===== src/rtl/cache_types.sv =====
// Types and constants shared between the instruction-cache controller and its
// line-to-burst adapter.
package cache_types;

    localparam int LINE_WIDTH  = 256;
    localparam int BURST_WIDTH = 64;
    localparam int BEATS       = LINE_WIDTH / BURST_WIDTH;

    // Suffixed literals keep clear of the controller's own IDLE/DONE states.
    typedef enum logic [2:0] {
        IDLE_A,
        RD_CMD,
        RD_BEAT,
        WR_BEAT,
        DONE_A
    } adapter_state_t;

endpackage


===== src/rtl/icache_line_adapter.sv =====
// Converts one full-line cache DFP read/write into a fixed-length burst of
// memory beats; read beats are assembled back into a line.
//
// state   | meaning
// IDLE_A  | waiting for a line request (write has priority)
// RD_CMD  | burst read command presented until memory accepts it
// RD_BEAT | collecting read beats in order, lowest beat first
// WR_BEAT | presenting write beat r_cnt until accepted
// DONE_A  | one-cycle dfp_resp, request not re-sampled
module icache_line_adapter
    import cache_types::*;
#(
    parameter int ADDR_WIDTH  = 32,
    parameter int LINE_WIDTH  = 256,
    parameter int BURST_WIDTH = 64
) (
    input  logic                   clk,
    input  logic                   rst_n,
    input  logic [ADDR_WIDTH-1:0]  dfp_addr,
    input  logic                   dfp_read,
    input  logic                   dfp_write,
    input  logic [LINE_WIDTH-1:0]  dfp_wdata,
    output logic [LINE_WIDTH-1:0]  dfp_rdata,
    output logic                   dfp_resp,
    output logic [ADDR_WIDTH-1:0]  bmem_addr,
    output logic                   bmem_read,
    output logic                   bmem_write,
    output logic [BURST_WIDTH-1:0] bmem_wdata,
    input  logic                   bmem_ready,
    input  logic [BURST_WIDTH-1:0] bmem_rdata,
    input  logic                   bmem_rvalid
);

    localparam int BEATS      = LINE_WIDTH / BURST_WIDTH;
    localparam int CNT_W      = (BEATS > 1) ? $clog2(BEATS) : 1;
    localparam int LINE_BYTES = LINE_WIDTH / 8;

    adapter_state_t          r_state;
    adapter_state_t          w_next_state;
    logic [CNT_W-1:0]        r_cnt;
    logic [ADDR_WIDTH-1:0]   r_addr;
    logic [LINE_WIDTH-1:0]   r_wline;
    logic [LINE_WIDTH-1:0]   r_rdata;
    logic [ADDR_WIDTH-1:0]   w_line_addr;
    logic                    w_last;
    logic [BURST_WIDTH-1:0]  w_slice;

    assign w_line_addr = dfp_addr & ~ADDR_WIDTH'(LINE_BYTES - 1);
    assign w_last      = (r_cnt == CNT_W'(BEATS - 1));
    assign w_slice     = r_wline[int'(r_cnt) * BURST_WIDTH +: BURST_WIDTH];

    always_ff @(posedge clk or negedge rst_n) begin
        if (!rst_n) begin
            r_state <= IDLE_A;
        end else begin
            r_state <= w_next_state;
        end
    end

    always_comb begin
        w_next_state = r_state;
        case (r_state)
            IDLE_A: begin
                if (dfp_write) begin
                    w_next_state = WR_BEAT;
                end else if (dfp_read) begin
                    w_next_state = RD_CMD;
                end
            end
            RD_CMD: begin
                if (bmem_ready) begin
                    w_next_state = RD_BEAT;
                end
            end
            RD_BEAT: begin
                if (bmem_rvalid && w_last) begin
                    w_next_state = DONE_A;
                end
            end
            WR_BEAT: begin
                if (bmem_ready && w_last) begin
                    w_next_state = DONE_A;
                end
            end
            DONE_A:  w_next_state = IDLE_A;
            default: w_next_state = IDLE_A;
        endcase
    end

    always_comb begin
        bmem_read  = 1'b0;
        bmem_write = 1'b0;
        dfp_resp   = 1'b0;
        case (r_state)
            RD_CMD:  bmem_read  = 1'b1;
            WR_BEAT: bmem_write = 1'b1;
            DONE_A:  dfp_resp   = 1'b1;
            default: ;
        endcase
    end

    assign bmem_addr  = r_addr;
    assign bmem_wdata = w_slice;
    assign dfp_rdata  = r_rdata;

    // Counter only wraps on the last beat, so a non-power-of-two BEATS still works.
    always_ff @(posedge clk or negedge rst_n) begin
        if (!rst_n) begin
            r_cnt   <= '0;
            r_addr  <= '0;
            r_wline <= '0;
            r_rdata <= '0;
        end else begin
            case (r_state)
                IDLE_A: begin
                    if (dfp_write) begin
                        r_addr  <= w_line_addr;
                        r_wline <= dfp_wdata;
                        r_cnt   <= '0;
                    end else if (dfp_read) begin
                        r_addr <= w_line_addr;
                        r_cnt  <= '0;
                    end
                end
                RD_BEAT: begin
                    if (bmem_rvalid) begin
                        r_rdata[int'(r_cnt) * BURST_WIDTH +: BURST_WIDTH] <= bmem_rdata;
                        r_cnt <= w_last ? '0 : r_cnt + 1'b1;
                    end
                end
                WR_BEAT: begin
                    if (bmem_ready) begin
                        r_cnt <= w_last ? '0 : r_cnt + 1'b1;
                    end
                end
                default: ;
            endcase
        end
    end

endmodule


===== config.mk =====
export PLATFORM = asap7
export DESIGN_NAME = icache_line_adapter
export DESIGN_NICKNAME = d
export VERILOG_FILES = /design/src/rtl/cache_types.sv /design/src/rtl/icache_line_adapter.sv
export SDC_FILE = /design/constraint.sdc
export NUM_CORES = 1
export LEC_CHECK = 0
export BUFFER_PORTS_ARGS = -buffer_cell BUFx2_ASAP7_75t_R
export CAP_MARGIN = 5
export CORE_MARGIN = 0.5
export CORE_UTILIZATION = 60
export CORNER = TC
export CTS_BUF_LIST = BUFx2_ASAP7_75t_R
export CTS_CLUSTER_DIAMETER = 30
export DETAILED_ROUTE_END_ITERATION = 12
export PLACE_DENSITY = 0.89
export SLEW_MARGIN = 20
export SYNTH_ARGS = -nofsm -noshare
export SYNTH_HDL_FRONTEND = slang
export SYNTH_SLANG_ARGS = --single-unit

===== constraint.sdc =====
# times in ps, capacitances in fF
create_clock -name clk -period 700 [get_ports clk]
set_clock_uncertainty 20 [all_clocks]
set_input_delay 0 -clock clk [delete_from_list [all_inputs] [get_ports clk]]
set_output_delay 0 -clock clk [all_outputs]
set_load 2 [all_outputs]

==> metrics.md, run 1 <==
| Metric | Value |
|---|---|
| CTS Sinks | 544 |
| Via Count | about 45k |
| R2R setup slack | 211 ps |
| Overall power | ~0.0059 W |
| Clk network pwr share | 10.6% |
| Int Pwr | 0.00340 W |
| Cells after DPL | approximately 3.8k |
| Routed WL per cell | 3.20 microns |
| Post-synthesis xor/xnor area fraction | 0% |
| Sw power | 0.00248 W |
| Cts hold-fix bufs | 791 |
| Port buffer count | 702 |
| Setup-failing EPs final | 0 |
| CP endpoint kind | output port |
| Sequential Power Share | a little over a third |
| Final net count | 5814 |
| Total global routing overflow | 0 |
| Placer Congestion | 0.593 |
| Final hold vios | 263 |
| Unique cell type count in the Yosys netlist | 27 |
| Crit-path cells | BUFx6f, BUFx6f, NAND2x1, OA211x2, AO21x1, BUFx2 |
| Status | finished, violations left |
| Req. time, crit path | about 700 ps |
| Layout Cells excl Fill | ~5.7k |
| TritonCTS clock tree | built |
| Net Sw Frac | 42.2% |
| Total core area | 620 sq um |
| Post-synthesis compound-gate area fraction | 18.9% |
| CP max-delay cell | DFFASRHQNx1 |
| H-tree depth | 3 |
| Routed wire length | 18.3 mm |
| Fin Hold WS | -83.7 ps |
| RSZ-0062 raised after global routing | no |
| Die area | 678 sq um |
| Setup TNS | 0 ps |
| CP arrival | about 540 ps |
| M2 WL | roughly 3.5 mm |
| Clk root buf | BUFx2 |
| Final period util | 79.4% |
| Initial Util | 60.7% |
| Vias in the first global route | 30.8k |
| DRC errors left | 0 |
| Hold Crit Class | in -> reg |
| Yosys warnings | 1 |
| Gr usage total | 20.6% |
| Hold Crit Depth | 5 |
| Buf+Inv Stages, Crit Path | 3 |
| Antenna diode count | 0 |
| Largest family of logic cells by synthesized area | compound AO/OA/AOI/OAI gates |
| 1st-iter DRT viols | 1608 |
| Setup Slack @ Placement | 228 ps |
| Largest net degree at the start of global routing | 133 |
| Share of layout cells above drive strength 1 | 53.3% |
| Final WS setup | 145 ps |
| Post-detail-place hpwl | 6.07 mm |
| DR pass1 iterations | 5 |
| Max-slew headroom | 7.57% |
| Worst R2R Path Depth | 9 |
| Violated checks | negative hold slack |
| Comb power frac | 54.7% |
| Leak | 422 nW |
| Vias per cell | 7.80 |
| Top sig layer | M7 |
| Clock slew at reported path FFs | 38 ps |
| DIE WIDTH | 26.0 microns |
| Die Ht | 26.0 microns |
| CP Depth | 6 |
| Seq cells post-synth | 544 |
| Slew @ Worst Pin | between 200 and 300 ps |
| Most numerous cell on the critical path | BUFx6f |
| Mapped cell area | 376 sq um |
| CP top delay family | buffers and inverters |
| Critical Path Start Type | flop |
| Crit-path max FO | ~120 |
| Minimum clock period | 555 ps |
| M4 WL | 4.21 mm |
| Ports | just over 700 |
| Max-cap violations | 0 |
| Pwr dens | 10100 mW/mm^2 |
| Fillers | 1049 |
| Worst-Skew Late Latency | 129 ps |
| Cell Rows | 92 |
| Routed Antenna Nets | 0 |
| Simple-gate share of the synthesized area | 16.2% |
| Area growth, synth to finish | 54.2% |
| CP peak stage delay | 76 ps |
| Seq/Total Area, Yosys | 54.8% |
| Post-CTS Setup Inserts | 0 |
| First-pass GRT wire length | 17.5 mm |
| Adder-Cell Fraction of Synth Area | 0% |
| Syn avg cell area | 0.150 sq um |
| VDD IR max | 0.00477 V |
| Routed M3 length | 8.62 mm |
| Num CTS Buffers | a little over 90 |
| Fmax | between 1500 and 2000 MHz |
| Gate Count Post-Synth | 2501 |
| Largest buffer count on any clock path | 3 |
| Setup CP Type | reg -> out |
| Max-slew violations | 0 |
[flip-flops by register name, indices dropped and copies added (netlist names)]
signal     flops
bmem_addr     27
dfp_rdata    256
r_cnt          2
r_state        3
r_wline      256
[cell type report]
type                       instances  area, sq um  share of cell area (%)
inverter                         353         15.5                    2.68
tap                              184         5.37                   0.925
clock inverter                    26         1.63                   0.282
multi-input combinational       1434          132                    22.8
tie                              549         24.0                    4.14
sequential                       544          206                    35.6
timing repair buffer            2481          185                    31.9
clock buffer                     138         10.1                    1.73
[per-stage QoR]
step / hold slack (ps) / util [%] / instance area, sq um
finish: -83.7 / 93.6 / 580
global route: -90.0 / 93.6 / 580
CTS: -124 / 81.8 / 507
detailed placement: -2.74 / 70.6 / 437
global placement: -2.47 / 70.6 / 437
floorplan: -41.2 / - / 400
[path summary, 6_finish.rpt]
kind,startpoint,endpoint
max in group asynchronous,rst_n,dfp_rdata[90]
max reg2reg,r_state[2],r_wline[113]
max,r_cnt[0],bmem_wdata[63]
min in group asynchronous,rst_n,r_wline[134]
min reg2reg,dfp_rdata[230],dfp_rdata[230]
min,dfp_wdata[11],r_wline[11]
[power by group through the flow]
| stage | registers, W | clock network (W) | logic (W) |
|---|---|---|---|
| floorplan | 0.00191 | 0 | 0.00174 |
| global placement | 0.00194 | 0 | 0.00217 |
| detailed placement | 0.00195 | 0 | 0.00219 |
| CTS | 0.00193 | 0.000540 | 0.00253 |
| global route | 0.00204 | 0.000621 | 0.00323 |
| finish | 0.00204 | 0.000622 | 0.00322 |
[cell families after synthesis]
group | Yosys count
compound gates | 744
simple gates | 690
flops | 544
buf+inv | 521
other cells | 2
[synthesized netlist by cell type]
master / number / share of area (%)
NAND2x1: 195 / 4.5
OA211x2: 65 / 2.0
TIELOx1: 1 / 0.012
BUFx3: 47 / 1.1
OA21x2: 133 / 3.6
AND3x1: 4 / 0.093
AND2x2: 30 / 0.70
AO21x1: 477 / 11
OAI22x1: 1 / 0.039
DFFASRHQNx1: 544 / 55
AO221x1: 1 / 0.039
AND3x4: 1 / 0.054
OR3x1: 1 / 0.023
TIEHIx1: 1 / 0.012
BUFx6f: 8 / 0.31
OAI21x1: 67 / 2.1
AND5x2: 2 / 0.16
BUFx12f: 43 / 3.0
BUFx2: 59 / 1.1
INVx2: 2 / 0.031
INVx1: 351 / 4.1
NOR2x1: 387 / 9.0
OR5x1: 2 / 0.062
OR2x2: 65 / 1.5
OR4x1: 1 / 0.027
BUFx4f: 11 / 0.34
AND2x4: 2 / 0.078
[per-layer routing]
metal	GRT usage, %	up-vias
M1	-	13200
M2	44.8	21100
M3	41.3	8402
M4	9.46	1676
M5	6.64	121
M6	0	30
M7	0	-
[cells in the final DEF (no fill, tap or decap), types with 67 or more instances in the layout]
cell type,instances
NOR2x1,387
NAND2x1,195
INVx1,349
BUFx2,2583
TIEHIx1,544
AO21x1,477
OAI21x1,67
OA21x2,133
DFFASRHQNx1,544
[tightest hold or removal path, stage by stage]
cell	delay (ps)
BUFx2	15
BUFx2	17
BUFx2	18
AO21x1	21
BUFx2	19
Note: power is estimated with default switching activity, not from simulation.
==> run 2: changes to the inputs <==
--- a/config.mk
+++ b/config.mk
@@ -5,15 +5,16 @@
 export SDC_FILE = /design/constraint.sdc
 export NUM_CORES = 1
 export LEC_CHECK = 0
+export ABC_AREA = 1
 export BUFFER_PORTS_ARGS = -buffer_cell BUFx2_ASAP7_75t_R
 export CAP_MARGIN = 5
 export CORE_MARGIN = 0.5
-export CORE_UTILIZATION = 60
+export CORE_UTILIZATION = 51
 export CORNER = TC
 export CTS_BUF_LIST = BUFx2_ASAP7_75t_R
 export CTS_CLUSTER_DIAMETER = 30
 export DETAILED_ROUTE_END_ITERATION = 12
-export PLACE_DENSITY = 0.89
+export PLACE_DENSITY = 0.8
 export SLEW_MARGIN = 20
 export SYNTH_ARGS = -nofsm -noshare
 export SYNTH_HDL_FRONTEND = slang
==> constraint.sdc (replaced) <==
# times in ps, capacitances in fF
create_clock -name clk -period 446 [get_ports clk]
set_clock_uncertainty 20 [all_clocks]
set_input_delay 0 -clock clk [delete_from_list [all_inputs] [get_ports clk]]
set_output_delay 0 -clock clk [all_outputs]
set_load 2 [all_outputs]
==> run 2 against run 1 <==
Against the previous run:
- the flow still finishes with violations (negative hold slack)
- via count shrank 11%
- utilization shrank 13 points
- sequential share of layout area grew 0.21 points
- non-clock buffer count shrank 32
- largest power group unchanged
- cell count shrank 2.7%
- highest routed layer unchanged
- register-to-register slack lost 210 ps
- synthesized area shrank 1.6%
- die area grew 15%
- clock power grew 43%
- global-route usage shrank 4.7 points
- combinational power grew 38%
- design area shrank 0.57%
==> metrics.md, run 2 <==
| Metric | Value |
|---|---|
| Clock slew at reported path FFs | 35 ps |
| Fin Hold WS | -79.8 ps |
| Post-synth top cells | DFFASRHQNx1, NAND2x1, INVx1 |
| Via Count | just under 40k |
| CP top delay family | simple AND/OR/NAND/NOR gates |
| Top post-synthesis cells by area | DFFASRHQNx1, NAND2x1, OA21x2 |
| Minimum clock period | 443 ps |
| Area of the multi-input gates | ~130 sq um |
| VDD IR max | ~0.0074 V |
| Setup-failing EPs final | 0 |
| Routed WL per cell | 2.65 microns |
| CP peak stage delay | 84 ps |
| Routed wire length | roughly 15 mm |
| Fillers | approximately 2.1k |
| Leading area contributor after synthesis | DFFASRHQNx1 |
| Most numerous cell on the critical path | BUFx2 |
| Ports | 713 |
| Setup CP Type | reg -> reg |
| DRC errors left | 0 |
| Yosys warnings | 1 |
| Hold Crit Class | in -> reg |
| Largest family of logic cells by synthesized area | compound AO/OA/AOI/OAI gates |
| Max-cap violations | 0 |
| Top-count cell post-synth | DFFASRHQNx1 |
| Simple-gate share of the synthesized area | between 15 and 20% |
| Die area | roughly 780 sq um |
| Ys async rst share | 100% |
| Register area | a little over 200 sq um |
| Seq/Total Area, Yosys | 55.7% |
| Post-synth top area share | 55.7% |
| Largest buffer count on any clock path | 3 |
| Post-detail-place hpwl | 6.31 mm |
| Buf+Inv Stages, Crit Path | 4 |
| Share of layout cells above drive strength 1 | a little under three fifths |
| Violated checks | negative hold slack |
| Initial Util | 51.5% |
| Hold_sp | dfp_wdata[87] |
| FF-to-FF Start | r_state[2] |
| CP Launch Point | r_state[2] |
| Most frequent cells in the layout | BUFx2, DFFASRHQNx1, TIEHIx1 |
| Commonest non-fill, non-tap cell in the layout | BUFx2 |
| Mapped cell area | between 300 and 400 sq um |
| Num CTS Buffers | 94 |
| Fmax | 2260 MHz |
| Routed Antenna Nets | 0 |
| Total global routing overflow | 0 |
| Slew @ Worst Pin | between 200 and 250 ps |
| Vias in the first global route | 29.0k |
| Synth Flop Type | DFFASRHQNx1 |
| Total core area | 719 sq um |
| Post-synthesis xor/xnor area fraction | 0% |
| CP arrival | 532 ps |
| Status | finished, violations left |
| Final period util | around 99% |
| Gate Count Post-Synth | 2323 |
| Final net count | 5613 |
| Largest net degree at the start of global routing | 123 |
| Clk root buf | BUFx2 |
| 1st-iter DRT viols | 1159 |
| Placer Congestion | around 0.57 |
| CTS Sinks | 544 |
| Pwr dens | about 15000 mW/mm^2 |
| Crit-path cells | NAND2x2, NOR2x2, NAND2x2, BUFx2, NOR2x2, BUFx10, NAND2x1, BUFx2, OAI21x1, BUFx2 |
| Gr usage total | around 16% |
| Die Ht | between 20 and 30 microns |
| Leak | 422 nW |
| Port buffer count | 702 |
| Cell Rows | 99 |
| Syn avg cell area | approximately 0.16 sq um |
| Antenna diode count | 0 |
| Overall power | 0.00836 W |
| Area growth, synth to finish | 55.8% |
| Unique cell type count in the Yosys netlist | 23 |
| Max-slew violations | 0 |
| CP max-delay cell | DFFASRHQNx1 |
| First-pass GRT wire length | 15.9 mm |
| DR pass1 iterations | 4 |
| Vias per cell | 7.11 |
| Req. time, crit path | about 530 ps |
| Adder-Cell Fraction of Synth Area | 0% |
| DIE WIDTH | 27.9 microns |
| H-tree depth | 3 |
| Critical Path Start Type | flop |
| Seq cells post-synth | between 500 and 600 |
| Final hold vios | 269 |
| Worst-Skew Late Latency | ~120 ps |
| Crit-path max FO | 64 |
| CP endpoint kind | flop |
| Max-slew headroom | 29.3% |
| TritonCTS clock tree | built |
| Post-synthesis compound-gate area fraction | between 20% and 30% |
==> run 2: changes by cell type after synthesis, sizes merged, moves of 124 or more <==
cell	change
OA21	+124
OAI21	+128
AO21	-386
NOR2	-373
NAND2	+337
OA22	+128
==> run 2: repair_timing <==
action	in CTS	in global routing
pin swaps	0	15
gates cloned	0	1
hold buffers	771	928
endpoints found under the setup margin	64	62
setup buffers	0	6
endpoints found under the hold margin	1088	548
==> run 2: worst paths after layout <==
| check | to | slack, ps | depth (start not counted) |
|---|---|---|---|
| worst max-delay path | dfp_rdata[84] | 3 | 10 |
| worst max register to register | dfp_rdata[84] | 3 | 10 |
| worst min-delay path | r_wline[87] | -80 | 5 |
| worst min register to register | dfp_rdata[78] | 35 | 1 |
| min in group asynchronous | dfp_rdata[205] | 7 | 9 |
| max in group asynchronous | dfp_rdata[132] | 302 | 9 |
==> run 2: logic make-up (layout without fill, tap and decap cells) <==
| family | count (synthesis) | in the layout |
|---|---|---|
| other cells | 2 | 549 |
| buf+inv | 459 | 2898 |
| flops | 544 | 544 |
| compound gates | 673 | 673 |
| simple gates | 645 | 645 |
==> run 2: per-stage QoR <==
stage	setup TNS, ps	utilization [%]	std cells	instance area, sq um	setup slack (ps)
after global placement	0	61.2	3700	440	93.3
after global routing	-114	80.2	5557	577	-10.7
after CTS	0	70.6	4621	508	0.157
after floorplan	0	-	2870	394	156
final	0	80.2	5557	577	2.85
after detailed placement	0	61.2	3700	440	89.2
==> run 2: where the power goes <==
part,switching (W),internal (W)
Combinational,0.00219,0.00224
Sequential,0.000569,0.00248
Clock,0.000579,0.000309
==> run 2: layout make-up <==
cell class	instances	area share, %
Sequential cell	544	35.8
Timing Repair Buffer	2449	31.6
Multi-Input combinational cell	1318	23.1
Tie cell	549	4.17
Inverter	299	2.30
Clock buffer	135	1.71
Tap cell	248	1.25
Clock inverter	15	0.172
==> run 2: layer usage <==
metal | vias to the layer above | wire [microns] | part of all wire [%] | track usage [%]
M1 | 12800 | - | - | -
M2 | 20100 | 3380 | 23 | 34.5
M3 | 5799 | 7620 | 52 | 32.6
M4 | 896 | 2780 | 19 | 6.85
M5 | 14 | 960 | 6.5 | 4.30
M6 | 2 | 2 | 0.014 | 0
M7 | - | 1 | 0.0068 | 0
==> run 2: worst min-delay path, delay by kind of cell <==
family / cells / cell delay (ps)
buf+inv: 4 / 67
compound gates: 1 / 22
